### config.mk
export PLATFORM = ihp-sg13g2
export DESIGN_NAME = seq_divider_flat
export DESIGN_NICKNAME = d
export VERILOG_FILES = /design/src/rtl/seq_divider_pkg.sv /design/src/rtl/seq_divider_if.sv /design/src/rtl/seq_divider_step.sv /design/src/rtl/seq_divider.sv /design/src/flat_wrapper.sv
export SDC_FILE = /design/constraint.sdc
export NUM_CORES = 1
export LEC_CHECK = 0
export CAP_MARGIN = 20
export CORE_ASPECT_RATIO = 1.2
export CORE_UTILIZATION = 40
export CTS_CLUSTER_DIAMETER = 100
export DETAILED_ROUTE_END_ITERATION = 12
export DONT_BUFFER_PORTS = 1
export PLACE_DENSITY = 0.57
export REMOVE_ABC_BUFFERS = 1
export SYNTH_ARGS = -nofsm -noshare
export SYNTH_HDL_FRONTEND = slang
export SYNTH_SLANG_ARGS = --single-unit
export TNS_END_PERCENT = 10
### constraint.sdc
create_clock -name clk -period 2.3 [get_ports clk]
set_input_delay 0.115 -clock clk [delete_from_list [all_inputs] [get_ports clk]]
set_output_delay 0.115 -clock clk [all_outputs]
set_load 0.005 [all_outputs]
### src/rtl/seq_divider_pkg.sv
// Shared types and constants for the sequential non-restoring divider.
package div_pkg;

    localparam int WIDTH_DEF = 32;
    localparam int CNT_W_DEF = $clog2(WIDTH_DEF + 1);

    typedef enum logic [1:0] {
        IDLE = 2'd0,
        RUN  = 2'd1,
        FIX  = 2'd2,
        DONE = 2'd3
    } state_e;

    // Step-counter width for a given operand width.
    function automatic int cnt_w(input int width);
        return $clog2(width + 1);
    endfunction

endpackage

### src/rtl/seq_divider_if.sv
// Request/response bundle between the datapath (master) and the divider (slave).
interface seq_divider_if
    import div_pkg::*;
#(
    parameter int WIDTH = WIDTH_DEF
) ();

    logic             start;
    logic             signed_op;
    logic [WIDTH-1:0] dividend;
    logic [WIDTH-1:0] divisor;
    logic             busy;
    logic             done;
    logic [WIDTH-1:0] quotient;
    logic [WIDTH-1:0] remainder;
    logic             div_by_zero;
    logic             ovf;

    modport master (
        output start, signed_op, dividend, divisor,
        input  busy, done, quotient, remainder, div_by_zero, ovf
    );

    modport slave (
        input  start, signed_op, dividend, divisor,
        output busy, done, quotient, remainder, div_by_zero, ovf
    );

endinterface

### src/rtl/seq_divider_step.sv
// One non-restoring iteration: shift the partial remainder, add or subtract D by its sign.
module div_step #(
    parameter int WIDTH = 32
) (
    input  logic [WIDTH:0]   p_i,
    input  logic             q_msb_i,
    input  logic [WIDTH-1:0] d_i,
    output logic [WIDTH:0]   p_o,
    output logic             q_bit_o
);

    logic [WIDTH:0] shifted;
    logic [WIDTH:0] d_ext;

    always_comb begin
        shifted = {p_i[WIDTH-1:0], q_msb_i};
        d_ext   = {1'b0, d_i};
        p_o     = p_i[WIDTH] ? (shifted + d_ext) : (shifted - d_ext);
        q_bit_o = ~p_o[WIDTH];
    end

endmodule

### src/rtl/seq_divider.sv
// Multi-cycle WIDTH-bit divider with start/busy/done handshake.
// Signed support is built only when DIV_SIGNED_EN is defined.
module seq_divider
    import div_pkg::*;
#(
    parameter int WIDTH = WIDTH_DEF
) (
    input  logic          clk,
    input  logic          rst_n,
    seq_divider_if.slave  bus
);

    localparam int CNT_W = cnt_w(WIDTH);
    localparam logic [WIDTH-1:0] MIN_VAL = {1'b1, {(WIDTH-1){1'b0}}};

    state_e           state_q, state_d;
    logic [CNT_W-1:0] cnt_q, cnt_d;
    logic [WIDTH:0]   p_q, p_d;
    logic [WIDTH-1:0] q_q, q_d;
    logic [WIDTH-1:0] d_q, d_d;
    logic             dz_q, dz_d;
    logic [WIDTH-1:0] quo_q, quo_d;
    logic [WIDTH-1:0] rem_q, rem_d;
    logic             dz_out_q, dz_out_d;

    logic [WIDTH:0]   step_p;
    logic             step_qb;
    logic             accept;
    logic [WIDTH-1:0] a_mag, b_mag;
    logic [WIDTH-1:0] rem_fix, quo_fix;

`ifdef DIV_SIGNED_EN
    logic a_neg, b_neg;
    logic qneg_q, qneg_d;
    logic rneg_q, rneg_d;
    logic ovf_pend_q, ovf_pend_d;
    logic ovf_out_q, ovf_out_d;
`else
    logic unused_signed_op;
    assign unused_signed_op = bus.signed_op;
`endif

    div_step #(.WIDTH(WIDTH)) u_step (
        .p_i     (p_q),
        .q_msb_i (q_q[WIDTH-1]),
        .d_i     (d_q),
        .p_o     (step_p),
        .q_bit_o (step_qb)
    );

    // Operand magnitudes; the algorithm itself only ever sees unsigned values.
    always_comb begin
`ifdef DIV_SIGNED_EN
        a_neg = bus.signed_op & bus.dividend[WIDTH-1];
        b_neg = bus.signed_op & bus.divisor[WIDTH-1];
        a_mag = a_neg ? -bus.dividend : bus.dividend;
        b_mag = b_neg ? -bus.divisor  : bus.divisor;
`else
        a_mag = bus.dividend;
        b_mag = bus.divisor;
`endif
    end

    // Final correction of a negative remainder, then sign application.
    always_comb begin
        rem_fix = p_q[WIDTH] ? (p_q[WIDTH-1:0] + d_q) : p_q[WIDTH-1:0];
        quo_fix = q_q;
`ifdef DIV_SIGNED_EN
        if (qneg_q) quo_fix = -quo_fix;
        if (rneg_q) rem_fix = -rem_fix;
`endif
        if (dz_q) quo_fix = '1;
    end

    assign accept = bus.start && ((state_q == IDLE) || (state_q == DONE));

    always_comb begin
        state_d  = state_q;
        cnt_d    = cnt_q;
        p_d      = p_q;
        q_d      = q_q;
        d_d      = d_q;
        dz_d     = dz_q;
        quo_d    = quo_q;
        rem_d    = rem_q;
        dz_out_d = dz_out_q;
`ifdef DIV_SIGNED_EN
        qneg_d     = qneg_q;
        rneg_d     = rneg_q;
        ovf_pend_d = ovf_pend_q;
        ovf_out_d  = ovf_out_q;
`endif
        case (state_q)
            IDLE, DONE: begin
                if (accept) begin
                    state_d = RUN;
                    p_d     = '0;
                    q_d     = a_mag;
                    d_d     = b_mag;
                    cnt_d   = CNT_W'(WIDTH);
                    dz_d    = (bus.divisor == '0);
`ifdef DIV_SIGNED_EN
                    qneg_d     = a_neg ^ b_neg;
                    rneg_d     = a_neg;
                    ovf_pend_d = bus.signed_op && (bus.dividend == MIN_VAL) &&
                                 (bus.divisor == '1);
`endif
                end else begin
                    state_d = IDLE;
                end
            end
            RUN: begin
                p_d   = step_p;
                q_d   = {q_q[WIDTH-2:0], step_qb};
                cnt_d = cnt_q - 1'b1;
                if (cnt_q == CNT_W'(1)) state_d = FIX;
            end
            FIX: begin
                state_d  = DONE;
                quo_d    = quo_fix;
                rem_d    = rem_fix;
                dz_out_d = dz_q;
`ifdef DIV_SIGNED_EN
                ovf_out_d = ovf_pend_q;
`endif
            end
            default: state_d = IDLE;
        endcase
    end

    always_ff @(posedge clk or negedge rst_n) begin
        if (!rst_n) begin
            state_q  <= IDLE;
            cnt_q    <= '0;
            p_q      <= '0;
            q_q      <= '0;
            d_q      <= '0;
            dz_q     <= 1'b0;
            quo_q    <= '0;
            rem_q    <= '0;
            dz_out_q <= 1'b0;
        end else begin
            state_q  <= state_d;
            cnt_q    <= cnt_d;
            p_q      <= p_d;
            q_q      <= q_d;
            d_q      <= d_d;
            dz_q     <= dz_d;
            quo_q    <= quo_d;
            rem_q    <= rem_d;
            dz_out_q <= dz_out_d;
        end
    end

`ifdef DIV_SIGNED_EN
    always_ff @(posedge clk or negedge rst_n) begin
        if (!rst_n) begin
            qneg_q     <= 1'b0;
            rneg_q     <= 1'b0;
            ovf_pend_q <= 1'b0;
            ovf_out_q  <= 1'b0;
        end else begin
            qneg_q     <= qneg_d;
            rneg_q     <= rneg_d;
            ovf_pend_q <= ovf_pend_d;
            ovf_out_q  <= ovf_out_d;
        end
    end
    assign bus.ovf = ovf_out_q;
`else
    assign bus.ovf = 1'b0;
`endif

    assign bus.busy        = (state_q == RUN) || (state_q == FIX);
    assign bus.done        = (state_q == DONE);
    assign bus.quotient    = quo_q;
    assign bus.remainder   = rem_q;
    assign bus.div_by_zero = dz_out_q;

endmodule

### src/flat_wrapper.sv
// flat-port wrapper written by rule: the top's interface ports become plain ports
module seq_divider_flat import div_pkg::*;
#(
    parameter int WIDTH = WIDTH_DEF
)
  (clk, rst_n, bus_start, bus_signed_op, bus_dividend, bus_divisor, bus_busy, bus_done, bus_quotient, bus_remainder, bus_div_by_zero, bus_ovf);
  seq_divider_if #(.WIDTH(WIDTH)) bus_i ();
  input  logic clk;
  input  logic rst_n;
  input wire logic [$bits(bus_i.start)-1:0] bus_start;
  input wire logic [$bits(bus_i.signed_op)-1:0] bus_signed_op;
  input wire logic [$bits(bus_i.dividend)-1:0] bus_dividend;
  input wire logic [$bits(bus_i.divisor)-1:0] bus_divisor;
  output wire logic [$bits(bus_i.busy)-1:0] bus_busy;
  output wire logic [$bits(bus_i.done)-1:0] bus_done;
  output wire logic [$bits(bus_i.quotient)-1:0] bus_quotient;
  output wire logic [$bits(bus_i.remainder)-1:0] bus_remainder;
  output wire logic [$bits(bus_i.div_by_zero)-1:0] bus_div_by_zero;
  output wire logic [$bits(bus_i.ovf)-1:0] bus_ovf;
  assign bus_i.start = bus_start;
  assign bus_i.signed_op = bus_signed_op;
  assign bus_i.dividend = bus_dividend;
  assign bus_i.divisor = bus_divisor;
  assign bus_busy = bus_i.busy;
  assign bus_done = bus_i.done;
  assign bus_quotient = bus_i.quotient;
  assign bus_remainder = bus_i.remainder;
  assign bus_div_by_zero = bus_i.div_by_zero;
  assign bus_ovf = bus_i.ovf;
  seq_divider #(.WIDTH(WIDTH)) u_core (.clk(clk), .rst_n(rst_n), .bus(bus_i));
endmodule
==> results.py, run 1 <==
metrics = {
    "finish": {
        "final_common_cell": "buf_1",
        "final_nets": 2055,
        "area_growth_pct": 24.67,
        "diodes": 0,
        "drive_gt1_frac": 0.06814,
        "final_cell_mix": "356 x buf_1, 265 x o21ai_1, 170 x dfrbpq_1, 164 x nand2_1, 125 x inv_1",
    },
    "drt": {
        "via_per_inst": 6.167,
        "drtAntennaViolNets": 0,
        "via_count": 12310,
        "first_iter_violations": 868,
        "wire_per_inst_um": 26.03,
        "drc_errors": 0,
        "dr.pass1.iters": 4,
        "wl_um": 51950,
    },
    "critical_path": {
        "rr_endpoint": "u_core.q_q[0]$_DFFE_PN0P_",
        "cp_num_buf_inv": 3,
        "slowest_delay_ns": 0.24,
        "crit_fanout": 6,
        "cp_common_cell": "nand4_1",
        "cp-end-kind": "register",
        "required_ns": 2.54,
        "critPathArrivalTime_ns": 3.20,
        "rr_worst_depth": 20,
        "reg2reg_slack_ns": -0.66,
        "path_delay_family": "simple AND/OR/NAND/NOR gates",
        "r2r_start": "u_core.d_q[0]$_DFFE_PN0P_",
        "start_kind": "register",
        "crit_chain": "buf_1 > buf_2 > nor4_2 > buf_2 > nand4_1 > a221oi_1 > nor2b_1 > a221oi_1 > nand4_1 > a21oi_2 > o21ai_1 > nand4_1 > nand3_1 > o21ai_1 > a22oi_1 > or3_1 > nand4_1 > nand4_1 > xnor2_1 > o21ai_1",
        "crit_type": "register to register",
        "slowest_stage": "a221oi_1",
    },
    "clock_network": {
        "cts_buffer_depth": 3,
        "cts_buffers": 49,
        "cts_tree": "built",
        "cts_sinks": 171,
        "clk_latency_ns": 0.38,
        "cts.reportedPaths.clkPinSlew_ns": 0.03,
        "cts_htree_levels": 5,
        "root_buffer": "buf_8",
    },
    "logic_synthesis": {
        "synth_area_um2": 21810,
        "syn_avg_cell_area_um2": 13.81,
        "ys_ff_latch": 171,
        "yosysSeqAreaShare": 0.3841,
        "synthCells": 1579,
        "ys_warn_count": 1,
        "synthFlopType": "dfrbpq_1",
        "synth_cell_types": 37,
    },
    "sta": {
        "period_needed_ns": 2.961,
        "drv_slew": 0,
        "finalCritPeriodShare": 1.287,
        "rsz0062_at_grt": "yes",
        "setup-violations-final": 34,
        "worst-slew-pin-transition_ns": 0.6437,
        "fin_hold_ws_ns": -0.1147,
        "slew_headroom": 0.7433,
        "fmax_mhz": 337.8,
        "setup_ws_ns": -0.6606,
        "drv_fanout": 2,
        "worst_clock_skew_ns": 0.009024,
        "hold_viol": 92,
    },
    "floorplan": {
        "rows": 67,
        "die_w_um": 248.2,
        "start_util": 0.4050,
        "die_area_um2": 72170,
        "num_io_pins": 136,
        "taps": 0,
        "die_y_um": 290.8,
        "core_area_um2": 53850,
    },
    "placed_design": {
        "io_buffers": 0,
        "gp_congestion": 0.5108,
        "place_ws_ns": -0.7221,
        "hpwl_um": 37880,
    },
    "global_routing": {
        "track_usage": 0.09443,
        "grt_pass1_wl_um": 81020,
        "grt_pass1_vias": 12060,
        "grt-ovfl-total": 0,
        "grt_max_degree": 154,
        "antenna_found_initial": 0,
    },
    "run_status": {
        "status": "finished, violations left",
        "violations": "negative hold slack, max-fanout violations, negative setup slack",
    },
    "job": {
        "drv_cap": 0,
    },
    "worst_hold_path": {
        "hp-class": "input pin to asynchronous set/reset pin",
    },
}
## final cells by class
cell class              count  area, µm²
inverters                 114      620.5
tie cells                   1      7.258
multi-input cells        1140      11730
clock buffers              49       1504
flip-flops and latches    171       8379
clock inverters            11      59.88
repair buffers            510       4890
fillers                  3157      26660
## worst reg2reg max path, stage by stage, from the launching register on
cell and delay, ns:
dfrbpq_2 0.20, buf_1 0.07, buf_2 0.07, nor4_2 0.15
buf_2 0.15, nand4_1 0.18, a221oi_1 0.22, nor2b_1 0.07
a221oi_1 0.24, nand4_1 0.22, a21oi_2 0.13, o21ai_1 0.11
nand4_1 0.07, nand3_1 0.14, o21ai_1 0.11, a22oi_1 0.11
or3_1 0.19, nand4_1 0.05, nand4_1 0.12, xnor2_1 0.14
o21ai_1 0.11
## metal layers
layer / wire [µm] / part of all wire / track usage / vias up
Metal1: - / - / - / 6326
Metal5: 7 / 0.00013 / 0 / -
Metal2: 28070 / 0.54 / 0.2450 / 5621
Metal4: 1982 / 0.038 / 0.0002996 / 3
Metal3: 21890 / 0.42 / 0.1427 / 359
## kinds of logic after synthesis
kind of cell,Yosys count,share of synthesized area
AO/OA/AOI/OAI,416,0.1851
XOR/XNOR,149,0.09917
buffers and inverters,267,0.08303
flip-flops,171,0.3841
multiplexers,40,0.03328
other,1,0.0003328
AND/OR/NAND/NOR,535,0.2150
## synth_stat cells (6+ instances only)
library cell	count	area, µm²
and3_1	12	152.4
and2_1	19	172.4
nand2_1	169	1227
a21oi_1	63	571.5
dfrbpq_1	171	8377
nand3_1	71	644.1
buf_4	6	87.09
nor3_1	35	317.5
or3_1	10	127.0
mux2_1	40	725.8
a22oi_1	47	509.9
a221oi_1	16	232.2
buf_1	135	979.8
a21o_1	24	304.8
inv_1	114	620.5
nor2_1	99	718.5
xnor2_1	123	1785
nand4_1	29	315.7
or2_1	17	154.2
buf_2	11	99.79
o21ai_1	265	2404
nand2b_1	18	163.3
xor2_1	26	377.4
nor2b_1	10	90.72
nor4_1	20	217.7
and4_1	7	101.6
## worst max path at each step
stage	from	endpoint	slack, ns	cells past startpoint
5_1_grt	u_core.d_q[0]$_DFFE_PN0P_	u_core.p_q[17]$_DFFE_PN0P_	-0.88	22
3_5_place_dp	u_core.d_q[2]$_DFFE_PN0P_	u_core.bus.remainder[31]$_DFFE_PN0P_	-0.72	19
6_report	u_core.d_q[0]$_DFFE_PN0P_	u_core.q_q[0]$_DFFE_PN0P_	-0.66	20
2_1_floorplan	u_core.state_q[1]$_DFFE_PN0P_	u_core.dz_q$_DFFE_PN0P_	-1.33	4
4_1_cts	u_core.d_q[0]$_DFFE_PN0P_	u_core.bus.remainder[31]$_DFFE_PN0P_	-0.59	21
3_3_place_gp	u_core.d_q[2]$_DFFE_PN0P_	u_core.bus.remainder[31]$_DFFE_PN0P_	-0.66	19
## repair_timing
action / 4_1_cts / 5_1_grt
hold buffers: 107 / 2
setup buffers: 6 / 20
endpoints found under the setup margin: 34 / 39
resized for setup: 9 / 29
pin swaps: 25 / 50
hold endpoints to repair: 81 / 60
## stage by stage
stage	area, µm²	utilization	std cells	setup TNS [ns]	hold WS (ns)
5_1_grt	27190	0.5049	1996	-20.64	0.007150
4_1_cts	26870	0.4989	1973	-11.53	0.006339
2_1_floorplan	20620	-	1426	-113.48	0.2120
3_3_place_gp	23490	0.4361	1801	-10.20	0.2268
3_5_place_dp	23490	0.4361	1801	-12.32	0.2283
6_report	27190	0.5049	1996	-13.17	-0.1147
## flip-flops by register name (all words and copies together) (netlist names)
register,flops
u_core.dz_q,1
u_core.bus.quotient,32
u_core.state_q,2
u_core.d_q,32
u_core.p_q,33
u_core.bus.div_by_zero,1
u_core.cnt_q,6
u_core.q_q,32
u_core.bus.remainder,32
Power of run 1 is left out: the tool's default activity adds up to more than one toggle a clock period on the data nets, which glitch-free logic cannot reach.
==> inputs of run 2 (changes only) <==
--- a/config.mk
+++ b/config.mk
@@ -7,11 +7,11 @@
 export LEC_CHECK = 0
 export CAP_MARGIN = 20
 export CORE_ASPECT_RATIO = 1.2
-export CORE_UTILIZATION = 40
+export CORE_UTILIZATION = 30
 export CTS_CLUSTER_DIAMETER = 100
 export DETAILED_ROUTE_END_ITERATION = 12
 export DONT_BUFFER_PORTS = 1
-export PLACE_DENSITY = 0.57
+export PLACE_DENSITY = 0.46
 export REMOVE_ABC_BUFFERS = 1
 export SYNTH_ARGS = -nofsm -noshare
 export SYNTH_HDL_FRONTEND = slang
==> results.py, run 2 (synthesis gave the netlist of run 1 again) <==
metrics = {
    "critical_path": {
        "crit_fanout": 4,
        "rr_endpoint": "u_core.bus.remainder[31]$_DFFE_PN0P_",
        "crit_chain": "buf_1 > buf_2 > and3_1 > a221oi_1 > buf_2 > o21ai_1 > and3_2 > a221oi_1 > a221oi_1 > buf_2 > or4_1 > a221oi_1 > o21ai_1 > buf_1 > nand4_1 > nand3_1 > a22oi_1 > nor2_2 > buf_2 > o21ai_1 > nand3_1 > a21o_1 > nand3_1",
        "slowest_stage": "a221oi_1",
        "critPathArrivalTime_ns": 3.02,
        "r2r_start": "u_core.d_q[0]$_DFFE_PN0P_",
        "start_kind": "register",
        "reg2reg_slack_ns": -0.54,
        "required_ns": 2.48,
        "rr_worst_depth": 23,
        "crit_type": "register to register",
        "cp-end-kind": "register",
        "slowest_delay_ns": 0.21,
    },
    "global_routing": {
        "grt_max_degree": 172,
        "grt-ovfl-total": 0,
        "grt_pass1_wl_um": 85850,
        "grtUsagemetal3": 0.1191,
        "metal2_usage": 0.2077,
        "busiest_layer": "Metal2",
        "antenna_found_initial": 0,
        "track_usage": 0.07928,
        "use_metal4": 0.0003750,
        "grt_pass1_vias": 12190,
    },
    "drt": {
        "wire_per_inst_um": 27.95,
        "dr_wl_metal4_um": 1196,
        "wl_um": 56150,
        "first_iter_violations": 738,
        "drc_errors": 0,
        "metal3WireLength_um": 23610,
        "wl_metal2_um": 31330,
        "drtAntennaViolNets": 0,
        "dr.pass1.iters": 5,
        "via_count": 12160,
        "via_per_inst": 6.054,
    },
    "finish": {
        "area_growth_pct": 28.13,
        "final_nets": 2068,
        "final_common_cell": "buf_1",
        "fin_area_um2": 27950,
        "largest_reg_flops": 33,
        "final_cell_mix": "365 x buf_1, 265 x o21ai_1, 169 x dfrbpq_1, 164 x nand2_1, 125 x inv_1",
        "diodes": 0,
        "fillers": 4583,
        "regMostFlops": "u_core.p_q",
        "drive_gt1_frac": 0.07616,
    },
    "sta": {
        "drv_fanout": 1,
        "hold_viol": 61,
        "worst-slew-pin-transition_ns": 0.4157,
        "worst_clock_skew_ns": 0.005427,
        "fmax_mhz": 352.0,
        "drv_slew": 0,
        "slew_headroom": 0.8342,
        "fin_hold_ws_ns": -0.05073,
        "setup-violations-final": 33,
        "setup_ws_ns": -0.5407,
        "period_needed_ns": 2.841,
        "finalCritPeriodShare": 1.235,
        "rsz0062_at_grt": "yes",
    },
    "clock_network": {
        "cts_sinks": 171,
        "cts_buffers": 49,
        "cts_buffer_depth": 3,
        "clk_latency_ns": 0.30,
        "cts_tree": "built",
        "cts_htree_levels": 5,
        "root_buffer": "buf_16",
        "cts.reportedPaths.clkPinSlew_ns": 0.02,
    },
    "floorplan": {
        "rows": 77,
        "die_y_um": 330.4,
        "num_io_pins": 136,
        "die_area_um2": 92880,
        "taps": 0,
        "start_util": 0.3049,
        "die_w_um": 281.1,
        "core_area_um2": 71530,
    },
    "placed_design": {
        "dpl_cell_area_um2": 23730,
        "io_buffers": 0,
        "gp_congestion": 0.5044,
        "hpwl_um": 41520,
    },
    "run_status": {
        "status": "finished, violations left",
        "violations": "negative hold slack, max-fanout violations, negative setup slack",
    },
    "job": {
        "drv_cap": 0,
    },
    "worst_hold_path": {
        "hp-class": "input pin to asynchronous set/reset pin",
    },
}
-- run 2: worst max-delay path by stage --
stage                                       start                                    to  slack (ns)  cells after the start
floorplan           u_core.state_q[1]$_DFFE_PN0P_               u_core.dz_q$_DFFE_PN0P_       -1.33                      4
global placement        u_core.d_q[3]$_DFFE_PN0P_            u_core.p_q[32]$_DFFE_PN0P_       -0.47                     18
detailed placement      u_core.d_q[1]$_DFFE_PN0P_            u_core.p_q[32]$_DFFE_PN0P_       -0.53                     19
CTS                     u_core.d_q[2]$_DFFE_PN0P_            u_core.p_q[32]$_DFFE_PN0P_       -0.44                     18
global route            u_core.d_q[0]$_DFFE_PN0P_             u_core.q_q[0]$_DFFE_PN0P_       -0.78                     21
finish                  u_core.d_q[0]$_DFFE_PN0P_  u_core.bus.remainder[31]$_DFFE_PN0P_       -0.54                     23
-- run 2: area by class of cell --
| type | instances | area [µm²] | share of cell area |
|---|---|---|---|
| flip-flops and latches | 171 | 8381 | 0.2999 |
| multi-input cells | 1140 | 11740 | 0.4200 |
| tie cells | 1 | 7.258 | 0.0002597 |
| clock buffers | 49 | 2223 | 0.07953 |
| inverters | 114 | 620.5 | 0.02220 |
| repair buffers | 523 | 4919 | 0.1760 |
| clock inverters | 11 | 59.88 | 0.002142 |
-- run 2: per-layer routing --
metal | up-vias | share of wire
Metal3 | 231 | 0.42
Metal2 | 5586 | 0.56
Metal5 | - | 0.00012
Metal4 | 3 | 0.021
Metal1 | 6343 | -
-- run 2: critical path: cells and delay by family, from the launching register on --
kind | cells | cell delay [ns]
AO/OA/AOI/OAI | 9 | 1.16
AND/OR/NAND/NOR | 8 | 0.76
buffers and inverters | 6 | 0.59
flip-flops | 1 | 0.20
-- run 2: metrics by stage --
step                      setup WS, ns  cells  TNS [ns]  utilization  hold slack (ns)
after floorplan                 -1.335   1426   -113.48            -           0.2120
after global placement         -0.4674   1829    -8.004       0.3318           0.2273
after detailed placement       -0.5301   1829    -9.939       0.3318           0.2313
after CTS                      -0.4444   2000    -6.891       0.3889         0.005040
after global routing           -0.7784   2009    -16.82       0.3907          0.01123
final                          -0.5407   2009    -9.569       0.3907         -0.05073
-- run 2: what timing repair did --
item | in CTS | in global routing
gates cloned | 0 | 0
hold buffers | 96 | 0
gates resized for setup | 31 | 14
endpoints found under the hold margin | 65 | 0
pin swaps | 57 | 29
endpoints found under the setup margin | 33 | 38
setup buffers | 15 | 9
Power of run 2 is left out for the same reason.
==> inputs of run 3 (changes only) <==
--- a/config.mk
+++ b/config.mk
@@ -5,6 +5,8 @@
 export SDC_FILE = /design/constraint.sdc
 export NUM_CORES = 1
 export LEC_CHECK = 0
+export ABC_AREA = 1
+export ABC_CLOCK_PERIOD_IN_PS = 2300
 export CAP_MARGIN = 20
 export CORE_ASPECT_RATIO = 1.2
 export CORE_UTILIZATION = 30
==> results.py, run 3 <==
metrics = {
    "logic_synthesis": {
        "syn_avg_cell_area_um2": 13.25,
        "synth_area_leaders": "dfrbpq_1 45%, nand2_1 12%, o21ai_1 8.8%, inv_1 7.0%, a21oi_1 4.3%",
        "yosysMostFrequentCell": "nand2_1",
        "synth_top_area_cell": "dfrbpq_1",
        "synth_area_um2": 18580,
        "synthTopCellsByCount": "306 x nand2_1, 238 x inv_1, 181 x o21ai_1",
        "ys_ff_latch": 171,
        "synth_cell_types": 30,
        "ys_warn_count": 1,
        "synthCells": 1402,
        "yosysSeqAreaShare": 0.4510,
        "yosys.area.top_type_share": 0.4510,
        "synthFlopType": "dfrbpq_1",
    },
    "placed_design": {
        "gp_congestion": 0.5098,
        "dpl_cell_area_um2": 20580,
        "io_buffers": 0,
        "place_ws_ns": -1.130,
        "hpwl_um": 33080,
        "dp_cells": 1696,
    },
    "floorplan": {
        "die_y_um": 307.6,
        "die_w_um": 262.2,
        "num_io_pins": 136,
        "start_util": 0.3055,
        "core_area_um2": 60800,
        "die_area_um2": 80630,
        "taps": 0,
        "rows": 71,
    },
    "global_routing": {
        "antenna_found_initial": 0,
        "grt_pass1_wl_um": 68670,
        "track_usage": 0.07314,
        "grt-ovfl-total": 0,
        "grt_pass1_vias": 10580,
        "grt_max_degree": 138,
    },
    "critical_path": {
        "cp-end-kind": "register",
        "crit_fanout": 2,
        "slowest_delay_ns": 0.19,
        "path_delay_family": "simple AND/OR/NAND/NOR gates",
        "reg2reg_slack_ns": -1.05,
        "critPathArrivalTime_ns": 3.62,
        "start_kind": "register",
        "required_ns": 2.57,
        "cp_common_cell": "nand2_2",
        "cp_num_buf_inv": 9,
        "crit_type": "register to register",
        "slowest_stage": "dfrbpq_2",
    },
    "run_status": {
        "status": "finished, violations left",
        "violations": "negative hold slack, max-fanout violations, negative setup slack",
    },
    "drt": {
        "wire_per_inst_um": 23.81,
        "drc_errors": 0,
        "via_per_inst": 5.407,
        "dr.pass1.iters": 4,
        "first_iter_violations": 376,
        "drtAntennaViolNets": 0,
        "via_count": 10110,
        "wl_um": 44490,
    },
    "finish": {
        "largest_reg_flops": 33,
        "fillers": 4011,
        "regMostFlops": "u_core.p_q",
        "area_growth_pct": 28.51,
        "finalNonFillerCells": 1869,
        "drive_gt1_frac": 0.08828,
        "final_nets": 1928,
        "fin_area_um2": 23870,
        "final_common_cell": "buf_1",
        "final_cell_mix": "380 x buf_1, 254 x nand2_1, 247 x inv_1, 181 x o21ai_1, 169 x dfrbpq_1",
        "diodes": 0,
    },
    "sta": {
        "setup_tns_ns": -20.10,
        "setup_ws_ns": -1.054,
        "hold_viol": 107,
        "fin_hold_ws_ns": -0.1092,
        "worst_clock_skew_ns": 0.007980,
        "slew_headroom": 0.7285,
        "finalCritPeriodShare": 1.458,
        "setup-violations-final": 35,
        "drv_slew": 0,
        "rsz0062_at_grt": "yes",
        "worst-slew-pin-transition_ns": 0.6807,
        "period_needed_ns": 3.354,
        "drv_fanout": 2,
        "fmax_mhz": 298.2,
    },
    "clock_network": {
        "cts_htree_levels": 5,
        "cts_tree": "built",
        "cts_buffer_depth": 3,
        "clk_latency_ns": 0.38,
        "cts_buffers": 49,
        "root_buffer": "buf_8",
        "cts.reportedPaths.clkPinSlew_ns": 0.03,
        "cts_sinks": 171,
    },
    "worst_hold_path": {
        "hp-class": "input pin to asynchronous set/reset pin",
    },
    "job": {
        "drv_cap": 0,
    },
}
run 3: cell types whose count changed after synthesis, moves of 40 or more:
cell / before / now
nand2_1: 169 / 306
o21ai_1: 265 / 181
xnor2_1: 123 / 40
mux2_1: 40 / 0
inv_1: 114 / 238
buf_1: 135 / 46
run 3: final timing paths:
path	start	depth (start not counted)	end
max reg2reg	u_core.d_q[1]$_DFFE_PN0P_	48	u_core.q_q[0]$_DFFE_PN0P_
min	rst_n	0	u_core.bus.quotient[18]$_DFFE_PN0P_
min in group clk	bus_divisor[29]	4	u_core.dz_q$_DFFE_PN0P_
max	u_core.d_q[1]$_DFFE_PN0P_	48	u_core.q_q[0]$_DFFE_PN0P_
min reg2reg	u_core.dz_q$_DFFE_PN0P_	2	u_core.dz_q$_DFFE_PN0P_
max in group asynchronous	rst_n	1	u_core.bus.quotient[9]$_DFFE_PN0P_
run 3: worst reg2reg max path, delay by kind of cell, from the launching register on:
family	cells	stage delay [ns]
buffers and inverters	9	0.57
and+or+nand+nor	38	2.36
DFF	1	0.19
xor gates and xnor gates	1	0.14
run 3: final cells by class:
class	count	area, µm²	area share
Sequential cell	171	8381	0.3511
Tie cell	1	7.258	0.0003040
Clock buffer	49	1504	0.06301
Inverter	252	1415	0.05928
Clock inverter	11	59.88	0.002508
Timing Repair Buffer	460	3992	0.1672
Multi-Input combinational cell	925	8513	0.3566
run 3: timing repair:
item                                    4_1_cts  5_1_grt
hold buffers                                 69        1
setup buffers                                34        5
endpoints found under the setup margin       32       41
pin swaps                                    18       23
hold endpoints to repair                     68       25
gates resized for setup                      21       54
run 3: metal layers:
metal	vias to the layer above	wire length, µm	global-route usage
Metal2	4453	23890	0.1762
Metal5	-	0	0
Metal4	0	631	0.0007528
Metal3	101	19980	0.1211
Metal1	5552	-	-
run 3: metrics by stage:
step	util	hold slack (ns)
5_1_grt	0.3926	0.05225
3_3_place_gp	0.3385	0.2190
6_report	0.3926	-0.1092
3_5_place_dp	0.3385	0.2190
2_1_floorplan	-	0.2120
4_1_cts	0.3880	0.04349
run 3: cells by family after synthesis:
family | share of synthesized area
xor gates and xnor gates | 0.04220
DFF | 0.4510
buffers and inverters | 0.1040
AOI/OAI and AO/OA | 0.1722
other | 0.0003908
and+or+nand+nor | 0.2302
Power of run 3 is left out for the same reason.
